**src/rtl/rr_arb_mux_pkg.sv**
```systemverilog
// rr_arb_mux_pkg: shared constants, mode encodings and width helpers for the arbitrating mux.
package rr_arb_mux_pkg;

    localparam int   DEF_WIDTH  = 8;
    localparam logic MODE_FIXED = 1'b0;
    localparam logic MODE_RR    = 1'b1;

    function automatic int clog2(input int n);
        int r;
        r = 0;
        for (int v = n - 1; v > 0; v = v >> 1) r++;
        return r;
    endfunction

    // A one-channel index still needs one bit.
    function automatic int sel_width(input int n);
        return (clog2(n) < 1) ? 1 : clog2(n);
    endfunction

endpackage

```
**src/rtl/rr_arbiter.sv**
```systemverilog
// rr_arbiter: picks the first requester at or above ptr, wrapping N-1 -> 0.
module rr_arbiter
    import rr_arb_mux_pkg::*;
#(
    parameter int N     = 4,
    parameter int SEL_W = sel_width(N)
) (
    input  logic [N-1:0]     req_i,
    input  logic [SEL_W-1:0] ptr_i,
    output logic [N-1:0]     grant_o,
    output logic [SEL_W-1:0] idx_o,
    output logic             any_o
);

    logic [SEL_W-1:0] c;

    // Walk offsets from farthest to nearest so the nearest requester wins.
    always_comb begin
        idx_o = '0;
        any_o = 1'b0;
        c     = '0;
        for (int k = N - 1; k >= 0; k--) begin
            c = SEL_W'((int'(ptr_i) + k) % N);
            if (req_i[c]) begin
                idx_o = c;
                any_o = 1'b1;
            end
        end
        grant_o = any_o ? (N'(1) << idx_o) : '0;
    end

endmodule

```
**src/rtl/rr_arb_mux.sv**
```systemverilog
// rr_arb_mux: N-to-1 mux with fixed-select or round-robin arbitration into a one-slot output register.
module rr_arb_mux
    import rr_arb_mux_pkg::*;
#(
    parameter  int WIDTH  = DEF_WIDTH,
    parameter  int NUM_IN = 4,
    localparam int SEL_W  = sel_width(NUM_IN)
) (
    input  logic                    clk,
    input  logic                    rst_n,
    input  logic                    mode_i,
    input  logic [SEL_W-1:0]        sel_i,
    input  logic [NUM_IN*WIDTH-1:0] in_data_i,
    input  logic [NUM_IN-1:0]       in_valid_i,
    output logic [NUM_IN-1:0]       in_ready_o,
    output logic [WIDTH-1:0]        out_data_o,
    output logic [SEL_W-1:0]        out_src_o,
    output logic                    out_valid_o,
    input  logic                    out_ready_i
);

    logic [SEL_W-1:0]  ptr_q, ptr_d, fix_sel, rr_idx, g;
    logic [NUM_IN-1:0] rr_grant;
    logic              rr_any, is_rr, has_grant, load;
    logic [WIDTH-1:0]  out_data_q, out_data_d;
    logic [SEL_W-1:0]  out_src_q, out_src_d;
    logic              out_valid_q, out_valid_d;

    rr_arbiter #(.N(NUM_IN), .SEL_W(SEL_W)) u_arb (
        .req_i   (in_valid_i),
        .ptr_i   (ptr_q),
        .grant_o (rr_grant),
        .idx_o   (rr_idx),
        .any_o   (rr_any)
    );

    // Out-of-range fixed selects clamp to the top channel.
    assign fix_sel   = (int'(sel_i) >= NUM_IN) ? SEL_W'(NUM_IN - 1) : sel_i;
    assign is_rr     = (mode_i == MODE_RR);
    assign g         = is_rr ? rr_idx : fix_sel;
    assign has_grant = is_rr ? rr_any : in_valid_i[fix_sel];
    assign load      = rst_n && has_grant && (!out_valid_q || out_ready_i);

    always_comb begin
        in_ready_o  = load ? (is_rr ? rr_grant : (NUM_IN'(1) << fix_sel)) : '0;
        ptr_d       = (load && is_rr) ? ((int'(g) == NUM_IN - 1) ? '0 : g + 1'b1) : ptr_q;
        out_valid_d = load ? 1'b1 : (out_ready_i ? 1'b0 : out_valid_q);
        out_data_d  = load ? in_data_i[g*WIDTH +: WIDTH] : out_data_q;
        out_src_d   = load ? g : out_src_q;
    end

    always_ff @(posedge clk) begin
        if (!rst_n) begin
            ptr_q       <= '0;
            out_valid_q <= 1'b0;
            out_data_q  <= '0;
            out_src_q   <= '0;
        end else begin
            ptr_q       <= ptr_d;
            out_valid_q <= out_valid_d;
            out_data_q  <= out_data_d;
            out_src_q   <= out_src_d;
        end
    end

    assign out_data_o  = out_data_q;
    assign out_src_o   = out_src_q;
    assign out_valid_o = out_valid_q;

endmodule

```
**config.mk**
```make
export PLATFORM = ihp-sg13g2
export DESIGN_NAME = rr_arb_mux
export DESIGN_NICKNAME = d
export VERILOG_FILES = /design/src/rtl/rr_arb_mux_pkg.sv /design/src/rtl/rr_arbiter.sv /design/src/rtl/rr_arb_mux.sv
export SDC_FILE = /design/constraint.sdc
export NUM_CORES = 1
export LEC_CHECK = 0
export ABC_AREA = 0
export BUFFER_PORTS_ARGS = -buffer_cell sg13g2_buf_4
export CORE_MARGIN = 18
export CORE_UTILIZATION = 44
export CTS_CLUSTER_SIZE = 7
export DETAILED_ROUTE_END_ITERATION = 8
export MAX_ROUTING_LAYER = Metal4
export PLACE_DENSITY = 0.77
export SLEW_MARGIN = 10
export SYNTH_ARGS = -nofsm -noshare
export SYNTH_HDL_FRONTEND = slang
export SYNTH_HIERARCHICAL = 1
export SYNTH_SLANG_ARGS = --single-unit
```
**constraint.sdc**
```tcl
create_clock -name clk -period 1.1 [get_ports clk]
set_input_delay 0.22 -clock clk [delete_from_list [all_inputs] [get_ports clk]]
set_output_delay 0.22 -clock clk [all_outputs]
set_load 0.05 [all_outputs]
```
Word-level counts from Yosys, hierarchy flattened
Cells that the tools add are included.
{ "classes": {"shifts": 3, "n_reduce_logical": 6, "n_lt_le_gt_ge": 5, "n_eq_ne": 1, "n_mux": 26, "addsub": 4} }
{ "ops": {"columns": ["cell", "n"], "rows": [
  ["$shiftx A32 B6 Y8", 1],
  ["$lt A2 B3 Y1 const B", 5],
  ["$mux W1", 12],
  ["$mux W2", 6],
  ["$mux W4", 3],
  ["$bmux W1 S2", 5],
  ["$shl A1 B2 Y4 const A", 2],
  ["$add A2 B1 Y2 const B", 2],
  ["$add A2 B2 Y2 const B", 2],
  ["$logic_and A1 B1 Y1", 3],
  ["$eq A2 B1 Y1 const B", 1],
  ["$reduce_bool A2 Y1", 1],
  ["$logic_not A1 Y1", 1],
  ["$logic_or A1 B1 Y1", 1]
]} }
{ "totals": {"reg_bits": 13, "word_cells": 49, "input_bits": 42} }

Longest topological paths before layout
Gate-level depths: netlist of run 1.
{ "logic_depth": {"word_depth": 11, "depth_mapped": 9, "mapped_depth_nobuf": 7} }

Hierarchy
Netlist of run 1, hierarchy kept.
{ "by_module_without_submodules": {"columns": ["module", "seq_area_each_um2", "cells_each", "n_inst", "area_each_um2"], "rows": [
  ["rr_arb_mux", 636.9, 88, 1, 1701.8],
  ["rr_arbiter", 0.0, 33, 1, 342.9]
]} }

Least setup slack after synthesis of run 1
Ideal clock, no wire load.
{ "synth_timing": {"kind": "input to output", "start": "input port mode_i", "end": "output port in_ready_o[0]", "stages": 6, "n_path_buf": 2, "arrival_ps": 1062, "slack_ps": -182, "path_cell_list": "buf_8 -> nor2_1 -> a221oi_1 -> buf_4 -> nand2b_2 -> nor2_1"} }
{ "synth_via": {"elab_chain_cells": 4, "elab_cells_between_ends": 5, "classes_between": "mux (3); reduce/logical (2)"} }
{ "synth_rtl": {"columns": ["item", "line", "source"], "rows": [
  ["start: declaration", "rr_arb_mux.sv:11", "input logic mode_i,"],
  ["$mux W1", "rr_arb_mux.sv:41", "assign has_grant = is_rr ? rr_any : in_valid_i[fix_sel];"],
  ["$logic_and A1 B1 Y1 (2 in a row)", "rr_arb_mux.sv:42", "assign load = rst_n && has_grant && (!out_valid_q || out_ready_i);"],
  ["$mux W4 *", "rr_arb_mux.sv:45", "in_ready_o = load ? (is_rr ? rr_grant : (NUM_IN'(1) << fix_sel)) : '0;"],
  ["end: declaration", "rr_arb_mux.sv:15", "output logic [NUM_IN-1:0] in_ready_o,"]
]} }
Mark *: on every way between the ends. The rest lies on a longest branch, timed or not.

Final worst setup path of run 1
{ "layout_timing": {"start": "register ptr_q[1]", "end": "output port in_ready_o[3]"} }
{ "layout_via": {"elab_chain_cells": 11, "elab_cells_between_ends": 26, "classes_between": "add/sub (3); shift (1); mux (20); reduce/logical (2)"} }
{ "layout_rtl": {"columns": ["item", "line", "source"], "rows": [
  ["start: declaration", "rr_arb_mux.sv:22", "logic [SEL_W-1:0] ptr_q, ptr_d, fix_sel, rr_idx, g;"],
  ["start signal: assignment", "rr_arb_mux.sv:59", "ptr_q <= ptr_d;"],
  ["$add A2 B2 Y2", "rr_arbiter.sv:23", "c = SEL_W'((int'(ptr_i) + k) % N);"],
  ["$bmux W1 S2", "rr_arbiter.sv:24", "if (req_i[c]) begin"],
  ["$mux W1 (not written as such)", "rr_arbiter.sv:24", null],
  ["$mux W2 (4 in a row)", "rr_arbiter.sv:24", null],
  ["$shl A1 B2 Y4", "rr_arbiter.sv:29", "grant_o = any_o ? (N'(1) << idx_o) : '0;"],
  ["$mux W4 *", "rr_arbiter.sv:29", null],
  ["net rr_grant[3]", "rr_arb_mux.sv:23", "logic [NUM_IN-1:0] rr_grant;"],
  ["$mux W4 * (2 in a row)", "rr_arb_mux.sv:45", null]
]} }
The timed path passes the listed nets; every way through them passes the cells marked *. The select of a mux whose other input is x is not followed.

==> flow_summary_export.csv, run 1 <==
group,metric,value,unit
run_status,status,"finished, violations left",
run_status,violated_checks,"setup timing",
logic_synthesis,register_area_share_after_synthesis,0.311,
sta,number_of_max_fanout_violations_in_the_final_report,0,
critical_path,timing.critical_path.buf_inv,4,
routing,detailroute.wirelength.metal4,322,um
cells_and_area,fillers,197,
routing,wl_per_cell,25.2,um
routing,post_drt_via_cell_ratio,5.66,
clocking,worst_skew_pair.late_latency,170,ps
routing,ant_nets,0,
sta,min_period_over_period,1.23,
clocking,cts_tree,"built",
cells_and_area,layout.nets,276,
sta,final_max_slew_viol_count,0,
logic_synthesis,syn_area_per_cell,16.9,um2
critical_path,crit_fanout,6,
pwr,total_leakage_power,93.5,nW
die,pin_count,57,
cells_and_area,antenna_cells_inserted,0,
die,effective_utilization_at_floorplan,0.470,
logic_synthesis,netlist.area_leader.share,0.311,
logic_synthesis,synth_cell_types,29,
logic_synthesis,post_synth_inst_count,121,
cells_and_area,finish.utilization,0.778,
cells_and_area,synthToLayoutAreaGrowth,65.6,%
sta,setup_violation_total_in_the_final_timing_report,15,
critical_path,timing.critical_path.arrival,1130,ps
logic_synthesis,netlist.top_cell.by_area,"sg13g2_dfrbpq_1",
die,overall_die_height,104,um
routing,drt_pre_antenna_iters,4,
place,hpwlAfterDp,4730,um
clocking,number_of_hold_buffers_added_after_cts,0,
sta,hold_viol,0,
routing,detailed_route_wl,5870,um
critical_path,worst-setup-path-type,"register to primary output",
critical_path,critical_path_capture_point_type,"primary output",
sta,totalNegativeSetupSlack,-2620,ps
die,die_area,0.0109,mm2
global_routing,first_global_vias,1339,
sta,worst_slack,-254,ps
logic_synthesis,syn_area,0.00204,mm2
sta,post-route-min-period,1350,ps
routing,vias,1319,
critical_path,critical-path-slowest-cell,"sg13g2_dfrbpq_2",
global_routing,antenna_violations_before_repair,0,
critical_path,crit_chain,"buf_2 -> buf_8 -> buf_2 -> o21ai_1 -> a21oi_1 -> a22oi_1 -> nor2_2 -> buf_8",
clocking,cts_inserted_buffers,3,
die,die_width,104,um
place,dpl.cell_count,218,
routing,detail_route.drc_violations,0,
logic_synthesis,yosys.cell_count.top_type,"sg13g2_a21oi_1",
die,num_rows,17,
sta,final.setup_skew,6.26,ps
logic_synthesis,synth_common_cells,"17 x sg13g2_a21oi_1, 13 x sg13g2_dfrbpq_1, 13 x sg13g2_o21ai_1, 9 x sg13g2_nand3b_1, 9 x sg13g2_nor2_1",
critical_path,cp-start-kind,"register",
routing,detailroute.wirelength.metal3,2310,um
logic_synthesis,postSynthRegisterBits,13,
place,port-buffer-count,56,
cells_and_area,multi_input_area,0.00125,mm2
global_routing,grt_max_degree,9,
die,placeable_core_region,0.00435,mm2
clocking,cts_max_path_buffers,2,
job,drv.max_cap_violation_count,0,
logic_synthesis,synth-main-ff-cell,"sg13g2_dfrbpq_1",
global_routing,grt_first_pass_wirelength,9040,um
logic_synthesis,yosys_warnings,4,
sta,max-slew-margin-rel,0.931,
sta,grt_setup_unrepaired,"true",
clocking,cts.clk_slew.worst_paths,70,ps
die,nWellTaps,0,
routing,routedLengthmetal2,3240,um
critical_path,timing.critical_path.required,880,ps
clocking,htreeDepth,1,
clocking,cts_root_buf,"sg13g2_buf_2",
place,gp_weighted_congestion,0.629,
sta,tightest_slew,174,ps
cells_and_area,sequential_cell_area,642,um2
worst_hold_path,min_path_type,"primary input to register",
cells_and_area,layout.cell_area.non_filler,0.00339,mm2
cells_and_area,final_cell_count_without_fillers,233,
pwr,peakVddDrop,0.00240,V
sta,max_freq,0.739,GHz
cells_and_area,fraction_of_final_layout_cells_sized_beyond_drive_strength_1,0.416,
global_routing,grt_util_all_layers,0.105,
global_routing,grt-ovfl-total,0,
pwr,power.density,410,mW/mm2
routing,detail_route.iter0.violations,82,
critical_path,cp_top_family,"buffers and inverters",
clocking,clkSinkCount,13,
pwr,total_power,0.00139,W
logic_synthesis,netlist_top_cells_area,"sg13g2_dfrbpq_1 31%, sg13g2_mux4_1 15%, sg13g2_a21oi_1 7.5%",
critical_path,timing.critical_path.slowest_cell_delay,230,ps
place,detailed_place.area,0.00314,mm2
## flip-flops by register name, summed over array words and instances, names as in the netlist
signal / count
out_data_o: 8
out_valid_o: 1
out_src_o: 2
ptr_q: 2
## worst min-delay path, stage by stage
cell and delay [ps]:
sg13g2_buf_4 70, sg13g2_inv_1 80, sg13g2_a21oi_1 40
## logic make-up (layout without fill, tap and decap cells)
kind of cell,after synthesis,count (layout),share of synthesized area
AO/OA/AOI/OAI,38,38,0.182
XOR/XNOR,1,1,0.00710
buffers and inverters,14,114,0.0994
flip-flops,13,13,0.311
multiplexers,15,15,0.213
other,1,13,0.00355
AND/OR/NAND/NOR,39,39,0.184
## layout make-up
type	instances	area share
Timing Repair Buffer	104	0.392
Clock inverter	1	0.00161
Inverter	6	0.0107
Tie cell	13	0.0279
Sequential cell	13	0.190
Clock buffer	3	0.00804
Multi-Input combinational cell	93	0.370
## metal layers
metal	vias up	part of all wire	track usage
Metal1	674	-	-
Metal2	578	0.55	0.209
Metal3	67	0.39	0.104
Metal4	0	0.055	0.00317
Metal5	-	0	-
## power breakdown
part,total (W),internal [W],switching [W]
sequential,0.000695,0.000680,0.0000152
combinational,0.000541,0.000304,0.000237
clock,0.000154,0.0000576,0.0000961
## final timing paths
path,depth (start not counted),slack (ps),from,end
max reg2reg,9,-240,ptr_q[1],out_data_o[7]
min,3,270,rst_n,out_data_o[7]
min reg2reg,2,320,out_data_o[5],out_data_o[5]
max,8,-250,ptr_q[1],in_ready_o[3]
## what timing repair did
| item | CTS | global route |
|---|---|---|
| setup endpoints to repair | 14 | 17 |
| pin swaps | 9 | 10 |
| setup buffers | 4 | 10 |
| resized for setup | 13 | 8 |
## placed cells by master (no fill, tap or decap), drive strengths merged
cell type,count
nor3,1
or2,1
nand3,2
mux4,8
xor2,1
tiehi,13
inv,7
and2,4
a22oi,4
a21o,1
nor2,10
buf,107
nand2b,4
nand3b,9
mux2,7
nor2b,5
o21ai,13
dfrbpq,13
a221oi,3
nand2,3
a21oi,17
## metrics by stage
step / hold slack (ps) / setup WS [ps]
finish: 275 / -254
global route: 289 / -348
detailed placement: 302 / -221
global placement: 297 / -198
CTS: 271 / -207
floorplan: 314 / -132
(Power assumes the default switching activity.)
==> run 2, diff against run 1 <==
--- a/config.mk
+++ b/config.mk
@@ -13,6 +13,7 @@
 export DETAILED_ROUTE_END_ITERATION = 8
 export MAX_ROUTING_LAYER = Metal4
 export PLACE_DENSITY = 0.77
+export REMOVE_ABC_BUFFERS = 1
 export SLEW_MARGIN = 10
 export SYNTH_ARGS = -nofsm -noshare
 export SYNTH_HDL_FRONTEND = slang
==> constraint.sdc (replaced) <==
create_clock -name clk -period 1.1 [get_ports clk]
set_input_delay 0.165 -clock clk [delete_from_list [all_inputs] [get_ports clk]]
set_output_delay 0.165 -clock clk [all_outputs]
set_load 0.05 [all_outputs]
==> run 2 against run 1 <==
Effect of this change:
- the flow still finishes with violations (setup timing)
- worst hold slack worse by 87 ps
- largest cell class unchanged
- first-iteration DRC count decreased by 11%
- highest routed layer unchanged
- clock skew is 10 ps higher
- die area stayed put
- critical path depth rose by 1
- sequential share of layout area increased by 0.21 points
- utilization down 1.1 points
- maximum frequency increased by 3.3%
==> flow_summary_export.csv, run 2 (synthesis results as in run 1) <==
group,metric,value,unit
run_status,status,"finished, violations left",
run_status,violated_checks,"setup timing",
clocking,cts_root_buf,"sg13g2_buf_2",
critical_path,crit_fanout,8,
sta,max_freq,0.763,GHz
routing,detail_route.iter0.violations,73,
die,placeable_core_region,0.00435,mm2
die,num_rows,17,
sta,grt_setup_unrepaired,"true",
global_routing,grt_first_pass_wirelength,8320,um
critical_path,cp-start-kind,"register",
routing,ant_nets,0,
clocking,number_of_hold_buffers_added_after_cts,0,
routing,detailed_route_wl,5520,um
die,die_width,104,um
global_routing,first_global_vias,1273,
global_routing,grt_util_all_layers,0.0977,
sta,post-route-min-period,1310,ps
die,nWellTaps,0,
critical_path,worst-setup-path-type,"register to register",
routing,drt_pre_antenna_iters,4,
sta,min_period_over_period,1.19,
sta,final_max_slew_viol_count,0,
sta,worst_slack,-210,ps
cells_and_area,sequential_cell_area,640,um2
place,hpwlAfterDp,4510,um
cells_and_area,finish.utilization,0.768,
pwr,peakVddDrop,0.00490,V
sta,final.setup_skew,16.4,ps
routing,post_drt_via_cell_ratio,5.45,
cells_and_area,final_cell_count_without_fillers,229,
routing,detail_route.drc_violations,0,
cells_and_area,mostFrequentLayoutCells,"52 x sg13g2_buf_4, 29 x sg13g2_buf_1, 13 x sg13g2_o21ai_1, 13 x sg13g2_buf_2, 13 x sg13g2_tiehi",
clocking,cts_max_path_buffers,2,
global_routing,grt_max_degree,9,
cells_and_area,largest_reg_flops,8,
clocking,cts.clk_slew.worst_paths,90,ps
clocking,cts_tree,"built",
worst_hold_path,min_path_type,"primary input to register",
critical_path,timing.critical_path.arrival,1360,ps
global_routing,antenna_violations_before_repair,0,
place,port-buffer-count,56,
critical_path,critical_path_capture_point_type,"register",
sta,setup_violation_total_in_the_final_timing_report,15,
die,pin_count,57,
critical_path,timing.critical_path.required,1150,ps
clocking,cts_inserted_buffers,3,
die,die_area,0.0109,mm2
sta,number_of_max_fanout_violations_in_the_final_report,0,
global_routing,grt-ovfl-total,0,
clocking,clkSinkCount,13,
place,gp_weighted_congestion,0.626,
routing,vias,1248,
sta,hold_ws,188,ps
clocking,worst_skew_pair.late_latency,190,ps
pwr,power.density,415,mW/mm2
pwr,total_leakage_power,99.2,nW
cells_and_area,layout.nets,272,
place,dpl.cell_count,217,
cells_and_area,layout.cells.most_common,"sg13g2_buf_4",
cells_and_area,fraction_of_final_layout_cells_sized_beyond_drive_strength_1,0.406,
sta,tightest_slew,249,ps
cells_and_area,fillers,175,
die,effective_utilization_at_floorplan,0.470,
die,overall_die_height,104,um
sta,hold_viol,0,
cells_and_area,synthToLayoutAreaGrowth,63.3,%
routing,wl_per_cell,24.1,um
sta,max-slew-margin-rel,0.901,
cells_and_area,multi_input_area,0.00125,mm2
clocking,htreeDepth,1,
job,drv.max_cap_violation_count,0,
cells_and_area,antenna_cells_inserted,0,
run 2: cell type report:
| type | count | share of cell area |
|---|---|---|
| clock inverter | 1 | 0.00163 |
| timing repair buffer | 100 | 0.386 |
| clock buffer | 3 | 0.00815 |
| sequential | 13 | 0.192 |
| multi-input combinational | 93 | 0.373 |
| inverter | 6 | 0.0103 |
| tie | 13 | 0.0283 |
run 2: per-layer routing:
metal	GRT usage	vias to the layer above	share of wire	routed length, um
Metal1	-	669	-	-
Metal2	0.190	547	0.58	3220
Metal3	0.102	32	0.38	2080
Metal4	0	0	0.039	216
Metal5	-	-	0	0
run 2: where the power goes:
group          internal [W]  switching (W)  total (W)
logic              0.000299       0.000228   0.000527
clock network     0.0000579       0.000107   0.000165
registers          0.000678      0.0000146   0.000692
total               0.00103       0.000350    0.00138
run 2: final timing paths:
kind,depth (start not counted),start,slack [ps],end
setup / recovery,9,ptr_q[0],-210,out_data_o[3]
hold / removal,3,rst_n,190,out_valid_o
setup reg to reg,9,ptr_q[0],-210,out_data_o[3]
hold reg to reg,2,out_data_o[6],320,out_data_o[6]
run 2: repair_timing:
item / in CTS / in global routing
pin swaps: 5 / 8
setup buffers: 1 / 7
hold endpoints to repair: 0 / 0
gates resized for setup: 14 / 13
endpoints found under the setup margin: 15 / 16
run 2: through the flow:
stage / setup slack (ps) / TNS [ps] / cell area [um2] / power (W)
2_1_floorplan: -379 / -3760 / 1960 / 0.000960
3_3_place_gp: -138 / -1070 / 3100 / 0.00118
3_5_place_dp: -223 / -1820 / 3120 / 0.00119
4_1_cts: -172 / -1980 / 3230 / 0.00136
5_1_grt: -310 / -3790 / 3340 / 0.00145
6_report: -210 / -2430 / 3340 / 0.00138
run 2: critical path: stages (launching register included):
cell and delay [ps]:
sg13g2_dfrbpq_2 240, sg13g2_buf_1 80, sg13g2_mux2_1 110, sg13g2_nor2_1 60, sg13g2_a221oi_1 50, sg13g2_mux2_2 170, sg13g2_buf_8 100, sg13g2_mux4_1 200
sg13g2_nand3b_1 90, sg13g2_a21oi_1 80
